**config.mk**
```make
export PLATFORM = ihp-sg13g2
export DESIGN_NAME = bin2bcd_seq_flat
export DESIGN_NICKNAME = d
export VERILOG_FILES = /design/src/rtl/bin2bcd_seq_if.sv /design/src/rtl/bin2bcd_seq.sv /design/src/flat_wrapper.sv
export SDC_FILE = /design/constraint.sdc
export NUM_CORES = 1
export LEC_CHECK = 0
export ABC_AREA = 0
export BUFFER_PORTS_ARGS = -buffer_cell sg13g2_buf_4
export CAP_MARGIN = 20
export CORE_ASPECT_RATIO = 1.75
export CORE_MARGIN = 20
export CORE_UTILIZATION = 25
export CTS_BUF_LIST = sg13g2_buf_4
export DETAILED_ROUTE_END_ITERATION = 10
export HOLD_SLACK_MARGIN = 0.05
export PLACE_DENSITY_LB_ADDON = 0.12
export SETUP_SLACK_MARGIN = 0.05
export SYNTH_ARGS = -nofsm -noshare
export SYNTH_HDL_FRONTEND = slang
export SYNTH_SLANG_ARGS = --single-unit
```
**constraint.sdc**
```tcl
create_clock -name clk -period 2.06 [get_ports clk]
set_input_delay 0.412 -clock clk [delete_from_list [all_inputs] [get_ports clk]]
set_output_delay 0.412 -clock clk [all_outputs]
set_load 0.01 [all_outputs]
```
**src/rtl/bin2bcd_seq_if.sv**
```systemverilog
// Start/done handshake and result bus for the sequential binary-to-BCD converter.
// The master issues requests; the slave (converter) returns digits and status.
interface bin2bcd_seq_if #(
    parameter int W = 6,
    parameter int D = 2
);
    localparam int PW = (D > 1) ? $clog2(D) : 1;

    logic            start;
    logic [W-1:0]    bin;
    logic            busy;
    logic            done;
    logic [4*D-1:0]  bcd;
    logic [3:0]      msd;
    logic [PW-1:0]   msd_pos;
    logic            ovf;

    modport master (
        output start, bin,
        input  busy, done, bcd, msd, msd_pos, ovf
    );

    modport slave (
        input  start, bin,
        output busy, done, bcd, msd, msd_pos, ovf
    );
endinterface

```
**src/rtl/bin2bcd_seq.sv**
```systemverilog
// Sequential double-dabble binary-to-BCD converter, one input bit per clock.
// Also reports the most significant non-zero digit, its index and truncation.
module bin2bcd_seq #(
    parameter int W = 6,
    parameter int D = 2
) (
    input  logic           clk,
    input  logic           rst_b,
    bin2bcd_seq_if.slave   bus
);
    localparam int PW = (D > 1) ? $clog2(D) : 1;
    localparam int CW = $clog2(W + 1);

    typedef enum logic {IDLE, CONV} state_t;

    state_t          state_q;
    logic [4*D-1:0]  bcd_work_q;
    logic [W-1:0]    bin_work_q;
    logic [CW-1:0]   cnt_q;
    logic            ovf_work_q;
    logic            busy_q;
    logic            done_q;
    logic [4*D-1:0]  bcd_q;
    logic [3:0]      msd_q;
    logic [PW-1:0]   pos_q;
    logic            ovf_q;

    logic [4*D-1:0]  adj_d;
    logic [4*D-1:0]  bcd_shift_d;
    logic [W-1:0]    bin_shift_d;
    logic            ovf_shift_d;
    logic [3:0]      msd_d;
    logic [PW-1:0]   pos_d;

    // One double-dabble step: add 3 to digits >= 5, then shift the whole word left.
    always_comb begin
        // NOTE: every combinational output gets a default first so no path leaves it unassigned (no latch).
        adj_d = bcd_work_q;
        for (int k = 0; k < D; k++) begin
            if (bcd_work_q[4*k +: 4] >= 4'd5)
                adj_d[4*k +: 4] = bcd_work_q[4*k +: 4] + 4'd3;
        end
        {bcd_shift_d, bin_shift_d} = {adj_d[4*D-2:0], bin_work_q, 1'b0};
        ovf_shift_d = ovf_work_q | adj_d[4*D-1];

        // Ascending scan: the last non-zero digit seen is the most significant one.
        msd_d = 4'd0;
        pos_d = '0;
        for (int k = 0; k < D; k++) begin
            if (bcd_shift_d[4*k +: 4] != 4'd0) begin
                msd_d = bcd_shift_d[4*k +: 4];
                pos_d = PW'(k);
            end
        end
    end

    always_ff @(posedge clk) begin
        // NOTE: state updates use non-blocking assignments so every register sees pre-edge values.
        if (!rst_b) begin
            state_q    <= IDLE;
            bcd_work_q <= '0;
            bin_work_q <= '0;
            cnt_q      <= '0;
            ovf_work_q <= 1'b0;
            busy_q     <= 1'b0;
            done_q     <= 1'b0;
            bcd_q      <= '0;
            msd_q      <= 4'd0;
            pos_q      <= '0;
            ovf_q      <= 1'b0;
        end else begin
            done_q <= 1'b0;
            case (state_q)
                IDLE: begin
                    if (bus.start) begin
                        bcd_work_q <= '0;
                        bin_work_q <= bus.bin;
                        cnt_q      <= CW'(W);
                        ovf_work_q <= 1'b0;
                        busy_q     <= 1'b1;
                        state_q    <= CONV;
                    end
                end
                CONV: begin
                    bcd_work_q <= bcd_shift_d;
                    bin_work_q <= bin_shift_d;
                    ovf_work_q <= ovf_shift_d;
                    cnt_q      <= cnt_q - CW'(1);
                    if (cnt_q == CW'(1)) begin
                        bcd_q   <= bcd_shift_d;
                        ovf_q   <= ovf_shift_d;
                        msd_q   <= msd_d;
                        pos_q   <= pos_d;
                        done_q  <= 1'b1;
                        busy_q  <= 1'b0;
                        state_q <= IDLE;
                    end
                end
                default: state_q <= IDLE;
            endcase
        end
    end

    assign bus.busy    = busy_q;
    assign bus.done    = done_q;
    assign bus.bcd     = bcd_q;
    assign bus.msd     = msd_q;
    assign bus.msd_pos = pos_q;
    assign bus.ovf     = ovf_q;
endmodule

```
**src/flat_wrapper.sv**
```systemverilog
// flat-port wrapper written by rule: the top's interface ports become plain ports
module bin2bcd_seq_flat 
#(
    parameter int W = 6,
    parameter int D = 2
)
  (clk, rst_b, bus_start, bus_bin, bus_busy, bus_done, bus_bcd, bus_msd, bus_msd_pos, bus_ovf);
  bin2bcd_seq_if #(.W(W), .D(D)) bus_i ();
  input  logic clk;
  input  logic rst_b;
  input wire logic [$bits(bus_i.start)-1:0] bus_start;
  input wire logic [$bits(bus_i.bin)-1:0] bus_bin;
  output wire logic [$bits(bus_i.busy)-1:0] bus_busy;
  output wire logic [$bits(bus_i.done)-1:0] bus_done;
  output wire logic [$bits(bus_i.bcd)-1:0] bus_bcd;
  output wire logic [$bits(bus_i.msd)-1:0] bus_msd;
  output wire logic [$bits(bus_i.msd_pos)-1:0] bus_msd_pos;
  output wire logic [$bits(bus_i.ovf)-1:0] bus_ovf;
  assign bus_i.start = bus_start;
  assign bus_i.bin = bus_bin;
  assign bus_busy = bus_i.busy;
  assign bus_done = bus_i.done;
  assign bus_bcd = bus_i.bcd;
  assign bus_msd = bus_i.msd;
  assign bus_msd_pos = bus_i.msd_pos;
  assign bus_ovf = bus_i.ovf;
  bin2bcd_seq #(.W(W), .D(D)) u_core (.clk(clk), .rst_b(rst_b), .bus(bus_i));
endmodule
```
**Word level (Yosys, flattened, before mapping)**

Cells that the tools add are included.

- Add/subtract/negate cells: 3
- Magnitude comparators: 2
- Eq/ne operators: 3
- Mux-type cells: 20
- Bitwise logic cells: 2
- Reductions and logical operators: 5

Operators by type and width:

| kind | number |
|---|---|
| $mux W4 | 4 |
| $pmux W8 S2 | 1 |
| $pmux W6 S2 | 1 |
| $add A4 B2 Y4 const B | 2 |
| $ge A4 B3 Y1 const B | 2 |
| $mux W8 | 1 |
| $reduce_bool A4 Y1 | 2 |
| $mux W1 | 7 |
| $mux W6 | 1 |
| $pmux W1 S2 | 3 |
| $pmux W3 S2 | 1 |
| $reduce_and A2 Y1 | 3 |
| $ne A2 B2 Y1 const B | 2 |
| $eq A3 B1 Y1 const B | 1 |
| $mux W3 | 1 |
| $sub A3 B1 Y3 const B | 1 |
| $not A1 Y1 | 1 |
| $or A1 B1 Y1 | 1 |

- Bits in registers: 35
- Bits of input ports: 9
- Output and inout bits: 16
- Word-level logic and storage cells: 46

**Longest topological paths before layout**

- Word-level depth: 5
- Depth in mapped cells: 6
- Mapped depth without buffers: 4

**Least setup slack after synthesis**

No wires, ideal clock.

- Kind: input-to-reg
- From: input port bus_start
- To: register u_core.bcd_work_q[2]
- Setup time: 127 ps
- Data arrival time: 884 ps
- Data required time: 1933 ps
- Setup slack: 1049 ps
- Stages on the path: 5
- Path buffers: 2
- Cell sequence: buf_1 > buf_2 > inv_1 > nand3b_1 > a21oi_1

- Cells in the longest elaborated chain, start to end: 1

RTL lines:

| element | line | text |
|---|---|---|
| start, declared | flat_wrapper.sv:11 | `input wire logic [$bits(bus_i.start)-1:0] bus_start;` |
| $ne A2 B2 Y1 (no line) | - |  |
| end signal, assigned | bin2bcd_seq.sv:85 | `bcd_work_q <= bcd_shift_d;` |
| end, declared | bin2bcd_seq.sv:17 | `logic [4*D-1:0] bcd_work_q;` |

Every way passes these cells.
A chain may end at the register's enable or synchronous reset.

**Worst setup path in the final report**

- From: register u_core.state_q
- To: register u_core.bcd_q[3], in the netlist u_core.bus.bcd[3]

- Cells in the longest elaborated chain, start to end: 1

RTL lines:

| element | line | text |
|---|---|---|
| start, declared | bin2bcd_seq.sv:16 | `state_t state_q;` |
| start signal, assigned | bin2bcd_seq.sv:60 | `state_q <= IDLE;` |
| start signal, assigned | bin2bcd_seq.sv:81 | `state_q <= CONV;` |
| start signal, assigned | bin2bcd_seq.sv:96 | `state_q <= IDLE;` |
| $reduce_and A2 Y1 (no line) | - |  |
| end signal, assigned | bin2bcd_seq.sv:90 | `bcd_q <= bcd_shift_d;` |
| end, declared | bin2bcd_seq.sv:23 | `logic [4*D-1:0] bcd_q;` |

Every way passes these cells.

==> out/results.tsv <==
metric	value	unit
post-CTS setup buffer count	0	
clock share of power	0.246	
Core Util, Final	0.3070	
number of buffers created by CTS	9	
biggest area consumer among synthesized cells	dfrbpq_1	
area of the multi-input gates	0.001444	mm^2
# fillers	913	
CTS tree	done	
WHS Endpoint	u_core.bus.busy$_SDFFE_PN0P_	
initial antenna violation count	0	
critical-path maximum fanout	8	
VDD IR-drop max	0.001545	V
hold path depth	2	
number of global-route vias before repair	1546	
flops & latches, synth	35	
CTS clk-pin slew, worst paths	0.04	ns
Post-DP Area	0.003919	mm^2
final hold viol count	0	
wirelength, routed	6596	um
first-pass GRT wire length	10310	um
largest net degree at the start of global routing	9	
DR WL Metal3	2476	um
worst slew pin tran	0.2915	ns
Crit. End Element	register	
Netlist cell types	30	
Sw Ratio	0.1711	
# clock sinks	35	
wire length on Metal4	43	um
Reg area	0.001715	mm^2
Reg power frac	0.689	
yosys warns	1	
hold crit path type	register to register	
WL/cell	23.64	um
IO Count	25	
status	completed	
Worst EP required	2.16	ns
r2r setup slk	0.92	ns
Layout area overhead	20.22	%
Overall Power	1.393	mW
post-route cell area	0.004077	mm^2
static leakage	587.3	nW
Tcrit/Tclk final	0.5555	
htree depth	3	
Tot GR Track Use	0.03999	
vias per cell	5.412	
CTS Hold Bufs	0	
top-area cell type share of the netlist area	0.5057	
n_taps	0	
RSZ-0062 raised after global routing	no	
worst-case clock buffer depth	2	
Worst Setup Start Kind	register	
internal power	1.154	mW
Vias	1510	
total core area	0.01328	mm^2
power share of the combinational group	0.065	
Resized cells post-CTS	0	
Initial Utilization	0.2553	
r2r startpoint	u_core.state_q$_SDFF_PN0_	
setup violators final	0	
total grt overflow	0	
type of the worst setup path	register to register	
sequential share of the synthesized area	0.5057	
GPL Wtd Cong	0.4816	
Metal2 wire length	4076	um
Switch Pwr	0.2384	mW
max-fanout violation count	0	
antenna cells	0	
die outline height	194.1	um
TNS Setup	0	ns
port buffer count	24	
Clock Latency Late Sink	0.23	ns
Post-DP HPWL	5162	um
Gate Count Post-Synth	207	
Die Wd	128.0	um
Reg2Reg Depth	5	
Max Clock Skew	0.006886	ns
Root Buffer	buf_4	
FF-to-FF End	u_core.bus.bcd[3]$_SDFFE_PN0P_	
pwr/cell area	341.8	mW/mm^2
Slew Viols, Final	0	
Slew Limit Headroom	0.8837	
Nets	285	
commonest cells in the netlist	35 x dfrbpq_1, 29 x nor2_1, 22 x o21ai_1, 19 x a21oi_1	
synthesized cell area	0.003391	mm^2
Worst Path Arrival	1.25	ns
DRT iter0 DRCs	67	
Core Rows	40	
Fmax	873.9	MHz
Antenna Nets Post-Route	0	
HP Start	u_core.bus.busy$_SDFFE_PN0P_	
Primary FF master, synth	dfrbpq_1	
top cells by area, synth	dfrbpq_1 51%, nor2_1 6.2%, o21ai_1 5.9%	
minimum clock period	1.144	ns
Mean Syn Cell Area	16.38	um^2
share of layout cells above drive strength 1	0.1470	
total die area	0.02485	mm^2
Residual DRC	0	
max_cap viols	0	
top-count cell post-synth	dfrbpq_1	
First-pass DRT Iterations	4	
[how the worst max path moves through the flow]
stage,startpoint,to,slack (ns),depth (start not counted)
2_1_floorplan,bus_start,u_core.bcd_work_q[2]$_SDFFE_PN0P_,1.05,5
3_3_place_gp,rst_b,u_core.bus.msd[1]$_SDFFE_PN0P_,0.87,5
3_5_place_dp,rst_b,u_core.bus.msd[1]$_SDFFE_PN0P_,0.87,5
4_1_cts,u_core.state_q$_SDFF_PN0_,u_core.bus.bcd[3]$_SDFFE_PN0P_,0.88,5
5_1_grt,u_core.state_q$_SDFF_PN0_,u_core.bus.msd[0]$_SDFFE_PN0P_,0.79,5
6_report,u_core.state_q$_SDFF_PN0_,u_core.bus.bcd[3]$_SDFFE_PN0P_,0.92,5
[kinds of logic after synthesis]
family | Yosys count | share of synthesized area
other cells | 1 | 0.002140
compound gates | 49 | 0.1364
buf+inv | 24 | 0.06635
flops | 35 | 0.5057
mux | 9 | 0.04816
xor+xnor | 3 | 0.01284
simple gates | 86 | 0.2285
[power by group through the flow]
| stage | registers [mW] | clock network [mW] | logic, mW |
|---|---|---|---|
| after global routing | 0.962 | 0.386 | 0.103 |
| after detailed placement | 0.972 | 0 | 0.0915 |
| after floorplan | 0.968 | 0 | 0.0645 |
| after CTS | 0.960 | 0.356 | 0.0919 |
| final | 0.960 | 0.342 | 0.0905 |
| after global placement | 0.972 | 0 | 0.0917 |
[placed cells by master, fill, tap and decap left out]
cell / count
nand2b_1: 8
and4_1: 1
or2_2: 1
tiehi: 35
o21ai_1: 22
inv_1: 14
dfrbpq_1: 35
nand2_2: 1
nor2b_1: 5
nand3b_1: 2
inv_2: 1
nor3_1: 11
a22oi_1: 6
buf_4: 33
xor2_1: 1
nand2_1: 11
or2_1: 2
nor3_2: 4
nand4_1: 3
nor4_2: 1
mux2_1: 9
buf_1: 14
a21oi_1: 19
and2_1: 6
a21o_1: 2
nor2_1: 29
or3_1: 1
xnor2_1: 2
[sequential cells by signal, summed over array words and instances, names as in the netlist, 3 cells and up]
signal             count
u_core.bcd_work_q      8
u_core.bus.bcd         8
u_core.bin_work_q      6
u_core.bus.msd         4
u_core.cnt_q           3
[cell type report]
cell class | count | share of cell area
Clock inverter | 5 | 0.006676
Clock buffer | 9 | 0.03204
Tie cell | 35 | 0.06231
Inverter | 10 | 0.01380
Sequential cell | 35 | 0.4206
Multi-Input combinational cell | 147 | 0.3543
Timing Repair Buffer | 38 | 0.1104
[critical path: stages, from the launching register on]
cell and delay (ns):
dfrbpq_1 0.27, nand2_2 0.13, nor3_2 0.23, buf_1 0.23
nor2_1 0.08, nor3_2 0.08
[per-stage QoR]
stage | hold WS, ns | cells | setup WS [ns]
final | 0.2985 | 279 | 0.9157
after CTS | 0.3082 | 279 | 0.8760
after detailed placement | 0.2949 | 265 | 0.8726
after floorplan | 0.2838 | 241 | 1.049
after global routing | 0.3254 | 279 | 0.7887
after global placement | 0.2906 | 265 | 0.8655
[metal layers]
layer   part of all wire  global-route usage
Metal4            0.0065                   0
Metal2              0.62              0.1138
Metal5                 0                   0
Metal3              0.38             0.05338
Note: power is estimated with default switching activity, not from simulation.
